$ cat config.mk
export PLATFORM = asap7
export DESIGN_NAME = ysyx_23060136_elastic_seg
export DESIGN_NICKNAME = d
export VERILOG_FILES = /design/src/rtl/ysyx_23060136_seg_pkg.sv /design/src/rtl/ysyx_23060136_wrap_ptr.sv /design/src/rtl/ysyx_23060136_elastic_seg.sv
export SDC_FILE = /design/constraint.sdc
export NUM_CORES = 1
export LEC_CHECK = 0
export BUFFER_PORTS_ARGS = -buffer_cell BUFx2_ASAP7_75t_R
export CORE_MARGIN = 1.2
export CORE_UTILIZATION = 60
export CORNER = BC
export CTS_BUF_LIST = BUFx4_ASAP7_75t_R BUFx8_ASAP7_75t_R
export CTS_CLUSTER_DIAMETER = 20
export DETAILED_ROUTE_END_ITERATION = 16
export HOLD_SLACK_MARGIN = 12.0
export PLACE_DENSITY_LB_ADDON = 0.3
export SLEW_MARGIN = 20
export SYNTH_ARGS = -nofsm -noshare
export SYNTH_HDL_FRONTEND = slang
export SYNTH_SLANG_ARGS = --single-unit
$ cat constraint.sdc
# times in ps, capacitances in fF
create_clock -name clk -period 260 [get_ports clk]
set_input_delay 0 -clock clk [delete_from_list [all_inputs] [get_ports clk]]
set_output_delay 0 -clock clk [all_outputs]
set_load 1 [all_outputs]
$ cat src/rtl/ysyx_23060136_seg_pkg.sv
// Shared types for elastic pipeline segments: perf counter type,
// saturating increment helper and packed stage bundles.
package ysyx_23060136_seg_pkg;

  typedef logic [31:0] perf_cnt_t;

  localparam perf_cnt_t PERF_MAX = '1;

  localparam logic [63:0] PC_RST   = 64'h0000_0000_8000_0000;
  localparam logic [31:0] INST_NOP = 32'h0000_0013;

  typedef struct packed {
    logic [63:0] pc;
    logic [31:0] inst;
    logic        commit;
  } exu2seg_t;

  typedef struct packed {
    logic [63:0] pc;
    logic [31:0] inst;
  } ifu2idu_t;

  function automatic perf_cnt_t sat_inc(input perf_cnt_t v);
    return (v == PERF_MAX) ? v : v + 32'd1;
  endfunction

endpackage

$ cat src/rtl/ysyx_23060136_wrap_ptr.sv
// Buffer index with increment, clear and explicit wrap at DEPTH-1,
// so DEPTH need not be a power of two.
module ysyx_23060136_wrap_ptr
  import ysyx_23060136_seg_pkg::*;
#(
  parameter int DEPTH = 2,
  parameter int AW    = (DEPTH > 1) ? $clog2(DEPTH) : 1
) (
  input  logic          clk,
  input  logic          rst,
  input  logic          i_inc,
  input  logic          i_clr,
  output logic [AW-1:0] o_ptr
);

  logic [AW-1:0] r_ptr;

  always_ff @(posedge clk) begin
    if (rst || i_clr) begin
      r_ptr <= '0;
    end else if (i_inc) begin
      r_ptr <= (r_ptr == AW'(DEPTH - 1)) ? '0 : r_ptr + AW'(1);
    end
  end

  assign o_ptr = r_ptr;

endmodule

$ cat src/rtl/ysyx_23060136_elastic_seg.sv
// DEPTH-entry valid/ready pipeline segment with flush and bubble payload.
// Optional perf counters when YSYX_23060136_SEG_PERF_EN is defined.
module ysyx_23060136_elastic_seg
  import ysyx_23060136_seg_pkg::*;
#(
  parameter int                WIDTH    = 64 + 32 + 1,
  parameter int                DEPTH    = 2,
  parameter logic [WIDTH-1:0]  RST_DATA = '0,
  parameter int                CW       = $clog2(DEPTH + 1),
  parameter int                AW       = (DEPTH > 1) ? $clog2(DEPTH) : 1
) (
  input  logic             clk,
  input  logic             rst,
  input  logic             flush,
  input  logic             in_valid,
  output logic             in_ready,
  input  logic [WIDTH-1:0] in_data,
  output logic             out_valid,
  input  logic             out_ready,
  output logic [WIDTH-1:0] out_data,
  output logic [CW-1:0]    count
`ifdef YSYX_23060136_SEG_PERF_EN
  ,
  output logic [31:0]      perf_stall,
  output logic [31:0]      perf_flush
`endif
);

  logic [WIDTH-1:0] mem [DEPTH];
  logic [CW-1:0]    r_count;
  logic [AW-1:0]    w_rd_ptr;
  logic [AW-1:0]    w_wr_ptr;
  logic             w_push;
  logic             w_pop;

  // Ready depends on registered occupancy only, never on out_ready.
  assign in_ready  = (r_count < CW'(DEPTH));
  assign out_valid = (r_count != '0);
  assign out_data  = out_valid ? mem[w_rd_ptr] : RST_DATA;
  assign count     = r_count;

  assign w_push = in_valid & in_ready;
  assign w_pop  = out_valid & out_ready;

  ysyx_23060136_wrap_ptr #(.DEPTH(DEPTH), .AW(AW)) u_rd_ptr (
    .clk   (clk),
    .rst   (rst),
    .i_inc (w_pop & ~flush),
    .i_clr (flush),
    .o_ptr (w_rd_ptr)
  );

  ysyx_23060136_wrap_ptr #(.DEPTH(DEPTH), .AW(AW)) u_wr_ptr (
    .clk   (clk),
    .rst   (rst),
    .i_inc (w_push & ~flush),
    .i_clr (flush),
    .o_ptr (w_wr_ptr)
  );

  always_ff @(posedge clk) begin
    if (rst) begin
      r_count <= '0;
    end else if (flush) begin
      r_count <= '0;
    end else begin
      unique case ({w_push, w_pop})
        2'b10:   r_count <= r_count + CW'(1);
        2'b01:   r_count <= r_count - CW'(1);
        default: r_count <= r_count;
      endcase
    end
  end

  // Storage is left unreset; a write during flush is harmless.
  always_ff @(posedge clk) begin
    if (w_push) begin
      mem[w_wr_ptr] <= in_data;
    end
  end

`ifdef YSYX_23060136_SEG_PERF_EN
  perf_cnt_t r_perf_stall;
  perf_cnt_t r_perf_flush;

  always_ff @(posedge clk) begin
    if (rst) begin
      r_perf_stall <= '0;
      r_perf_flush <= '0;
    end else begin
      if (out_valid && !out_ready) begin
        r_perf_stall <= sat_inc(r_perf_stall);
      end
      if (flush && out_valid) begin
        r_perf_flush <= sat_inc(r_perf_flush);
      end
    end
  end

  assign perf_stall = r_perf_stall;
  assign perf_flush = r_perf_flush;
`endif

endmodule
# Yosys cells after proc, flatten, opt, wreduce, memory -nomap -nowiden

Memories as Yosys holds them, arrays and structs flattened. A register that Yosys moved wholly into a read port is not among the register bits.
Cells that the tools add are included.

Flip-flop bits (word level): 4
Bits in writable memories: 194
Input port bits: 102
Output and inout bits: 101
Logic and storage cells: 28
Memories: 1

Memories:

| name | depth | width | read ports | clocked after memory_dff | wr ports | line                            | RTL |
|---|---|---|---|---|---|---|---|
| mem  | 2     | 97    | 1          | 1                        | 1        | ysyx_23060136_elastic_seg.sv:29 | `logic [WIDTH-1:0] mem [DEPTH];` |

$add $sub $neg: 4
$lt $le $gt $ge: 1
Equality and inequality tests: 2
Multiplexer cells: 8
Bitwise gates (word level): 5
Reduce and logical (&&, ||, !) cells: 4

Operators by type and width:

| cell                  | count |
|---|---|
| $mux W97              | 1 |
| $mux W1               | 6 |
| $and A1 B1 Y1         | 4 |
| $pmux W2 S2           | 1 |
| $reduce_bool A2 Y1    | 2 |
| $add A1 B1 Y1 const B | 2 |
| $add A2 B1 Y2 const B | 1 |
| $eq A2 B1 Y1 const B  | 1 |
| $eq A2 B2 Y1 const B  | 1 |
| $lt A2 B2 Y1 const B  | 1 |
| $reduce_or A2 Y1      | 1 |
| $sub A2 B1 Y2 const B | 1 |
| $logic_or A1 B1 Y1    | 1 |
| $not A1 Y1            | 1 |

# Logic depth before layout (Yosys ltp)

Gate-level depths: netlist (run 1).

Word-level depth: 5
Depth in mapped cells: 7
Mapped depth without buffers: 3

# Modules after synthesis

A second synthesis (run 1) with hierarchy kept.

Cell total of the unflattened synthesis: 988
Area, all modules: 127.765 um^2

Modules (own cells, without submodules):

| module                    | times used | cells each | area each (um^2) | sequential area each (um^2) |
|---|---|---|---|---|
| ysyx_23060136_elastic_seg | 1          | 980        | 126.423          | 57.154 |
| ysyx_23060136_wrap_ptr    | 2          | 4          | 0.671            | 0.292 |

# Worst setup path before layout (run 1)

Ideal clock, no wire load.

Kind: flip-flop to flip-flop
From: register r_count[1] (netlist: count[1])
To: register u_wr_ptr.r_ptr (netlist: u_wr_ptr.o_ptr)
Library setup time: 15.1 ps
Arrival: 149.8 ps
Data required time: 244.9 ps
Setup slack: 95.1 ps
Cell stages (with the launch flop): 7
Buffers on the path: 4
Period minus slack after synthesis: 164.9 ps
Path through: DFFHQNx1 > BUFx6f > AND3x1 > BUFx3 > BUFx4f > BUFx3 > OA21x2

Cells in the longest elaborated chain, start to end: 3

Ends and longest elaborated chain:

| item                     | line                            | RTL |
|---|---|---|
| start: declaration       | ysyx_23060136_elastic_seg.sv:30 | `logic [CW-1:0] r_count;` |
| start signal: assignment | ysyx_23060136_elastic_seg.sv:68 | `2'b10: r_count <= r_count + CW'(1);` |
| start signal: assignment | ysyx_23060136_elastic_seg.sv:69 | `2'b01: r_count <= r_count - CW'(1);` |
| start signal: assignment | ysyx_23060136_elastic_seg.sv:70 | `default: r_count <= r_count;` |
| $lt A2 B2 Y1             | ysyx_23060136_elastic_seg.sv:37 | `assign in_ready = (r_count < CW'(DEPTH));` |
| $and A1 B1 Y1            | ysyx_23060136_elastic_seg.sv:42 | `assign w_push = in_valid & in_ready;` |
| $and A1 B1 Y1            | ysyx_23060136_elastic_seg.sv:56 | `.i_inc (w_push & ~flush),` |
| end signal: assignment   | ysyx_23060136_wrap_ptr.sv:22    | `r_ptr <= (r_ptr == AW'(DEPTH - 1)) ? '0 : r_ptr + AW'(1);` |
| end: declaration         | ysyx_23060136_wrap_ptr.sv:16    | `logic [AW-1:0] r_ptr;` |

Every way passes these cells.
A chain may end at the register's enable or synchronous reset.

# Worst setup path after layout (run 1)

From: register r_count[1] (netlist: count[1])
To: output port out_data[87]

Cells in the longest elaborated chain, start to end: 2

Ends and longest elaborated chain:

| item               | line                            | RTL |
|---|---|---|
| $reduce_bool A2 Y1 | ysyx_23060136_elastic_seg.sv:38 | `assign out_valid = (r_count != '0);` |
| $mux W97           | ysyx_23060136_elastic_seg.sv:39 | `assign out_data = out_valid ? mem[w_rd_ptr] : RST_DATA;` |
| end: declaration   | ysyx_23060136_elastic_seg.sv:20 | `output logic [WIDTH-1:0] out_data,` |

Every way passes these cells.

==> results of run 1 <==
==> worst max-delay path: cells and delay by family, from the launching register on <==
| family | cells | cell delay, ps |
|---|---|---|
| flip-flops | 1 | 45 |
| buffers and inverters | 3 | 67 |
| AND/OR/NAND/NOR | 1 | 24 |
| AO/OA/AOI/OAI | 1 | 47 |
==> synthesized netlist by cell type <==
| library cell | number |
|---|---|
| AND2x2 | 2 |
| AND3x1 | 2 |
| AO21x1 | 97 |
| AOI21x1 | 3 |
| BUFx12f | 7 |
| BUFx2 | 60 |
| BUFx3 | 18 |
| BUFx4f | 1 |
| BUFx6f | 2 |
| DFFHQNx1 | 199 |
| INVx1 | 101 |
| NAND2x1 | 99 |
| NAND2x2 | 1 |
| NOR2x1 | 98 |
| NOR2x2 | 1 |
| OA211x2 | 97 |
| OA21x2 | 103 |
| OAI21x1 | 1 |
| OR3x1 | 98 |
==> worst max path at each step <==
stage                  start             end  slack, ps
floorplan           count[1]  u_wr_ptr.o_ptr         95
global placement    count[1]  u_rd_ptr.o_ptr         71
detailed placement  count[1]  u_rd_ptr.o_ptr         70
CTS                 count[1]    out_data[83]         13
global route        count[1]    out_data[83]         -9
finish              count[1]    out_data[87]         -5
==> state kept, by name, summed over array words and instances, names as in the netlist, named ones only <==
register        flops
u_rd_ptr.o_ptr      1
u_wr_ptr.o_ptr      1
mem               194
count               2
==> where the power goes <==
group	leakage [nW]	total (mW)	internal, mW	switching, mW
sequential	30.2	1.60	1.48	0.114
combinational	75.9	0.865	0.501	0.364
clock	3.70	0.807	0.373	0.434
total	110	3.27	2.36	0.912
==> area by class of cell <==
class	count	area, um2
sequential	199	58.1
inverter	101	4.42
timing repair buffer	748	55.4
tap	106	3.09
clock inverter	10	0.875
clock buffer	21	3.53
multi-input combinational	602	57.4
fill	690	25.1
==> routing by layer <==
metal	global-route usage (%)	vias to the layer above	wire length, um
M1	-	4647	-
M3	24.7	1108	2070
M2	25.7	6325	1100
M4	3.67	156	466
M7	0	-	0
M5	3.43	0	140
M6	0	0	0
==> cells by family after synthesis <==
family	after synthesis	synth area share, %
compound gates	301	24.1
buf+inv	189	9.86
flops	199	45.4
simple gates	301	20.7
==> run metrics, run 1 <==
Worst Tran Pin Value=between 150 and 200 ps; Worst Hold Class=in2reg; CP Capture Type=output port; top cells by area, synth=DFFHQNx1 45%, OA211x2 8.8%, OA21x2 8.2%, NAND2x1 6.8%, NOR2x1 6.7%; CP Max Fanout=48; Yosys top cell area share=45.4%; hold_sp=in_data[28]; fmax=between 3000 and 4000 MHz; worst path cell trace=BUFx3, NAND2x2, BUFx6f, OA211x2, BUFx2; # IOs=approximately 200; Num CTS Buffers=17; cell area after placement=140 um2; routed wire length=3780 um; # rows=53; Nets=about 1.8k; Req. time, crit path=between 200 and 300 ps; R2R Path Start=count[1]; Synth Instances=990; Clk Latency, worst-skew pair=roughly 58 ps; fin crit share=102%; Hold Vio Cnt, Final=0; Die Y=17.0 um; Mapped Nets=1092; clock sinks=199; # DRC=0; hpwl dp=1630 um; first-pass GRT wire length=around 4500 um; final slew viol count=0; Crit Reg-Reg Endpoint=mem[0][14]; P&R area growth vs syn=42.9%; Hold Buf Count CTS=255; Max VDD drop=around 6.1 mV; Detail Route Antenna Nets=0; die width=17.0 um; vias per inst=~6.8; worst hold margin=about 13 ps; Mean Syn Cell Area=~0.13 um2; GRT Util Overall=approximately an eighth; critical path class=reg2out; most frequent cells in the layout=730 x BUFx2, 197 x DFFHQNx1, 103 x OA21x2, 101 x INVx1; routed vias=12.2k; CP Launch Type=flop; Crit path largest cell delay=between 40 and 50 ps; post-DR wirelength/cell=roughly 2.1 um; CP max-delay cell=OA211x2; GRT Residual Overflow=0; dpl cells=approximately 1.2k; Power, Total=about 3.3 mW; # setup viols final=18; Gates resized, CTS repair=0; CTS root buffer=BUFx4; Hold Path Sink=mem[0][28]; vias in the first global route=just under 10k; dpl ws=70.0 ps; sequential fraction of the synthesis area=between 40% and 50%; violations in the final reports=setup timing; synth unique cells=19; final setup margin=-5.18 ps; Layout Utilization=87.9%; skew final=3.54 ps; synth warn=1; first drt pass iteration count=4; routability cong.=0.549; die area=just under 300 um2; CTS tree=done; outcome=finished with violations; Critical Path AT=around 270 ps; Tmin final=about 270 ps; worst r2r path cells=6; Hold Crit Depth=7; Setup TNS=-55.4 ps; area leader, netlist=DFFHQNx1; initial core utilization=61.5%; Core Area=between 200 and 250 um2; final instance area=183 um2; largest net degree at the start of global routing=slightly below 100; H-Tree Depth=4; max-cap violations=0; Mapped Area=~130 um2; initial drt markers=367; Clock Pin Slew Worst Setup and Hold Paths=17 ps; Slew headroom=between 40% and 50%; most common cell after layout, fill and taps aside=BUFx2; pwr/cell area=between 15000 and 20000 nW/um2; leakage=approximately 110 nW; share of cells above drive strength 1=58.7%; Seq cells post-synth=roughly 200; Post-CTS Setup Bufs=0; Port Buffers=about 200; non-filler cells, final=between 1.5k and 2k; r2r setup slk=44 ps; Antenna Cells=0; clk buf depth=2
Note: power is estimated with default switching activity, not from simulation.
==> run 2: changes to the inputs <==
- CORE_ASPECT_RATIO: unset -> 2
- SLEW_MARGIN: 20 -> unset
- SYNTH_HIERARCHICAL: unset -> 1
- SYNTH_MINIMUM_KEEP_SIZE: unset -> 0
==> run metrics, run 2 <==
clock power share=22.4%; leakage=approximately 120 nW; Post-synth top flop=DFFHQNx1; simple-gate share of the synthesized area=roughly a fifth; synth unique cells=22; fmax=about 3900 MHz; Worst Hold Class=in2reg; Critical Path AT=256 ps; Hold Vio Cnt, Final=16; Gate power share=about 29%; initial core utilization=between 60% and 70%; CTS root buffer=BUFx4; max reg flops=~190; Seq cells post-synth=between 150 and 200; routed wire length=4590 um; area leader, netlist=DFFHQNx1; die width=12.7 um; H-Tree Depth=4; first-pass GRT wire length=approximately 4900 um; Mapped Nets=1090; pwr/cell area=~19000 nW/um2; Seq pwr share=between 40 and 50%; share of cells above drive strength 1=around 60%; Detail Route Antenna Nets=0; Layout Utilization=90.8%; Crit path largest cell delay=~48 ps; routed vias=about 13k; Clk Latency, worst-skew pair=just over 60 ps; Reg with most FFs=mem; max-cap violations=0; skew final=~3.9 ps; outcome=finished with violations; combinational family with the most area after synthesis=compound AO/OA/AOI/OAI gates; # DRC=0; # rows=75; Antenna Cells=0; Setup TNS=0 ps; Power, Total=approximately 3.6 mW; final instance area=about 190 um2; P&R area growth vs syn=47.6%; r2r setup slk=19 ps; post-synthesis adder-cell area fraction=0%; Post-CTS Setup Bufs=0; hpwl dp=about 1800 um; Clock Pin Slew Worst Setup and Hold Paths=15 ps; internal power=~2.5 mW; Worst Tran Pin Value=approximately 130 ps; crit-path leading delay family=buffers and inverters; Req. time, crit path=roughly 260 ps; CTS tree=done; Async SR Flop Fraction=0%; worst hold margin=-10.4 ps; CP Launch Type=flop; post-DR wirelength/cell=2.43 um; final setup margin=~3.9 ps; top cells by area, synth=DFFHQNx1 45%, OA211x2 8.9%, OA21x2 7.8%, NOR2x1 6.8%, AO21x1 6.7%; clock sinks=between 150 and 200; fill count=approximately 560; Yosys top cell area share=between 40% and 50%; cell area after placement=between 100 and 150 um2; fin crit share=between 90% and 100%; first drt pass iteration count=4; Port Buffers=202; CP max-delay cell=DFFHQNx1; most frequent cells in the layout=782 x BUFx2, 197 x DFFHQNx1, 101 x INVx1, 99 x NOR2x1; XOR/XNOR share of the synthesized area=0.274%; most common cell after layout, fill and taps aside=BUFx2; P_sw=1.02 mW; WL M3=2500 um; vias in the first global route=between 10k and 15k; # IOs=between 200 and 250; most instantiated cells after synthesis=198 x DFFHQNx1, 103 x INVx1, 99 x NOR2x1; Mapped Area=between 100 and 150 um2; CP Capture Type=output port; largest net degree at the start of global routing=100; routability cong.=~0.57; Die Y=23.0 um; die area=just under 300 um2; clk buf depth=2; Max VDD drop=10.9 mV; max layer used=M5; switching share of power=about 29%; dpl cells=between 1k and 1.5k; cell with the most instances after synthesis=DFFHQNx1; Mean Syn Cell Area=between 0.1 and 0.15 um2; Num CTS Buffers=17; GRT Util Overall=between 10 and 15%; final slew viol count=0; Synth Instances=988; Compound-Gate Fraction of Synth Area=roughly a quarter; CP Max Fanout=36; Tmin final=between 200 and 300 ps; Core Area=approximately 210 um2; dpl ws=approximately 58 ps; Nets=1832; non-filler cells, final=between 1.5k and 2k; # setup viols final=0; wl on M2=approximately 1200 um; routed wl M4=roughly 530 um; Slew headroom=57.8%; GRT Residual Overflow=0; critical path class=reg2out; initial drt markers=~330; vias per inst=between 7 and 8; worst path cell trace=INVx3, BUFx6f, NAND2x1, OA211x2, BUFx2; Buf/Inv on CP=3; violations in the final reports=hold timing; sequential fraction of the synthesis area=approximately 45%; synth warn=34
==> run 2: cell count changes in the layout (fill, tap and decap cells not counted), sizes merged, moves of 2 or more <==
cell	before	now
NOR3	0	2
BUF	769	830
AOI21	3	1
XOR2	0	2
OA21	103	98
==> run 2: what timing repair did <==
| action | CTS | global route |
|---|---|---|
| hold buffers | 263 | 317 |
| setup endpoints to repair | 39 | 19 |
| cloned | 1 | 0 |
| gates resized for setup | 0 | 1 |
| pin swaps | 1 | 0 |
| hold endpoints to repair | 198 | 198 |
==> run 2: power by group through the flow <==
| stage | Combinational, mW | Clock [mW] | Sequential, mW |
|---|---|---|---|
| global placement | 0.618 | 0 | 1.73 |
| floorplan | 0.523 | 0 | 1.72 |
| global route | 1.06 | 0.813 | 1.74 |
| detailed placement | 0.624 | 0 | 1.74 |
| CTS | 0.841 | 0.777 | 1.70 |
| finish | 1.03 | 0.797 | 1.73 |
==> run 2: final cells by class <==
class	instances	area (um2)	area share [%]
clock inverters	8	0.612	0.325
flip-flops and latches	198	57.8	30.6
inverters	103	4.55	2.41
multi-input cells	602	57.7	30.6
repair buffers	808	60.0	31.8
well taps	150	4.37	2.32
clock buffers	22	3.63	1.92
==> run 2: logic make-up (layout without fill, tap and decap cells) <==
logic type / count (synthesis) / after routing
AND/OR/NAND/NOR: 303 / 304
AO/OA/AOI/OAI: 296 / 296
flip-flops: 198 / 198
buffers and inverters: 189 / 941
XOR/XNOR: 2 / 2
==> run 2: routing by layer <==
| layer | global-route usage (%) | vias up |
|---|---|---|
| M1 | - | 4763 |
| M3 | 28.1 | 1449 |
| M6 | 0 | 0 |
| M7 | 0 | - |
| M4 | 4.13 | 284 |
| M2 | 24.9 | 6939 |
| M5 | 4.26 | 0 |
==> run 2: final timing paths <==
kind / from / endpoint / cells after the start
setup / recovery: u_rd_ptr/o_ptr / out_data[75] / 5
hold / removal: in_data[73] / mem[1][73] / 5
setup reg to reg: count[0] / u_rd_ptr/o_ptr / 8
hold reg to reg: mem[0][36] / mem[0][36] / 2
==> run 2: worst register-to-register path, stage by stage (launching register included) <==
cell and delay, ps:
DFFHQNx1 60, NAND2x1 66, AND3x1 26, BUFx2 15
XOR2x1 17, NOR3x1 14, BUFx2 16, BUFx2 13
BUFx2 13
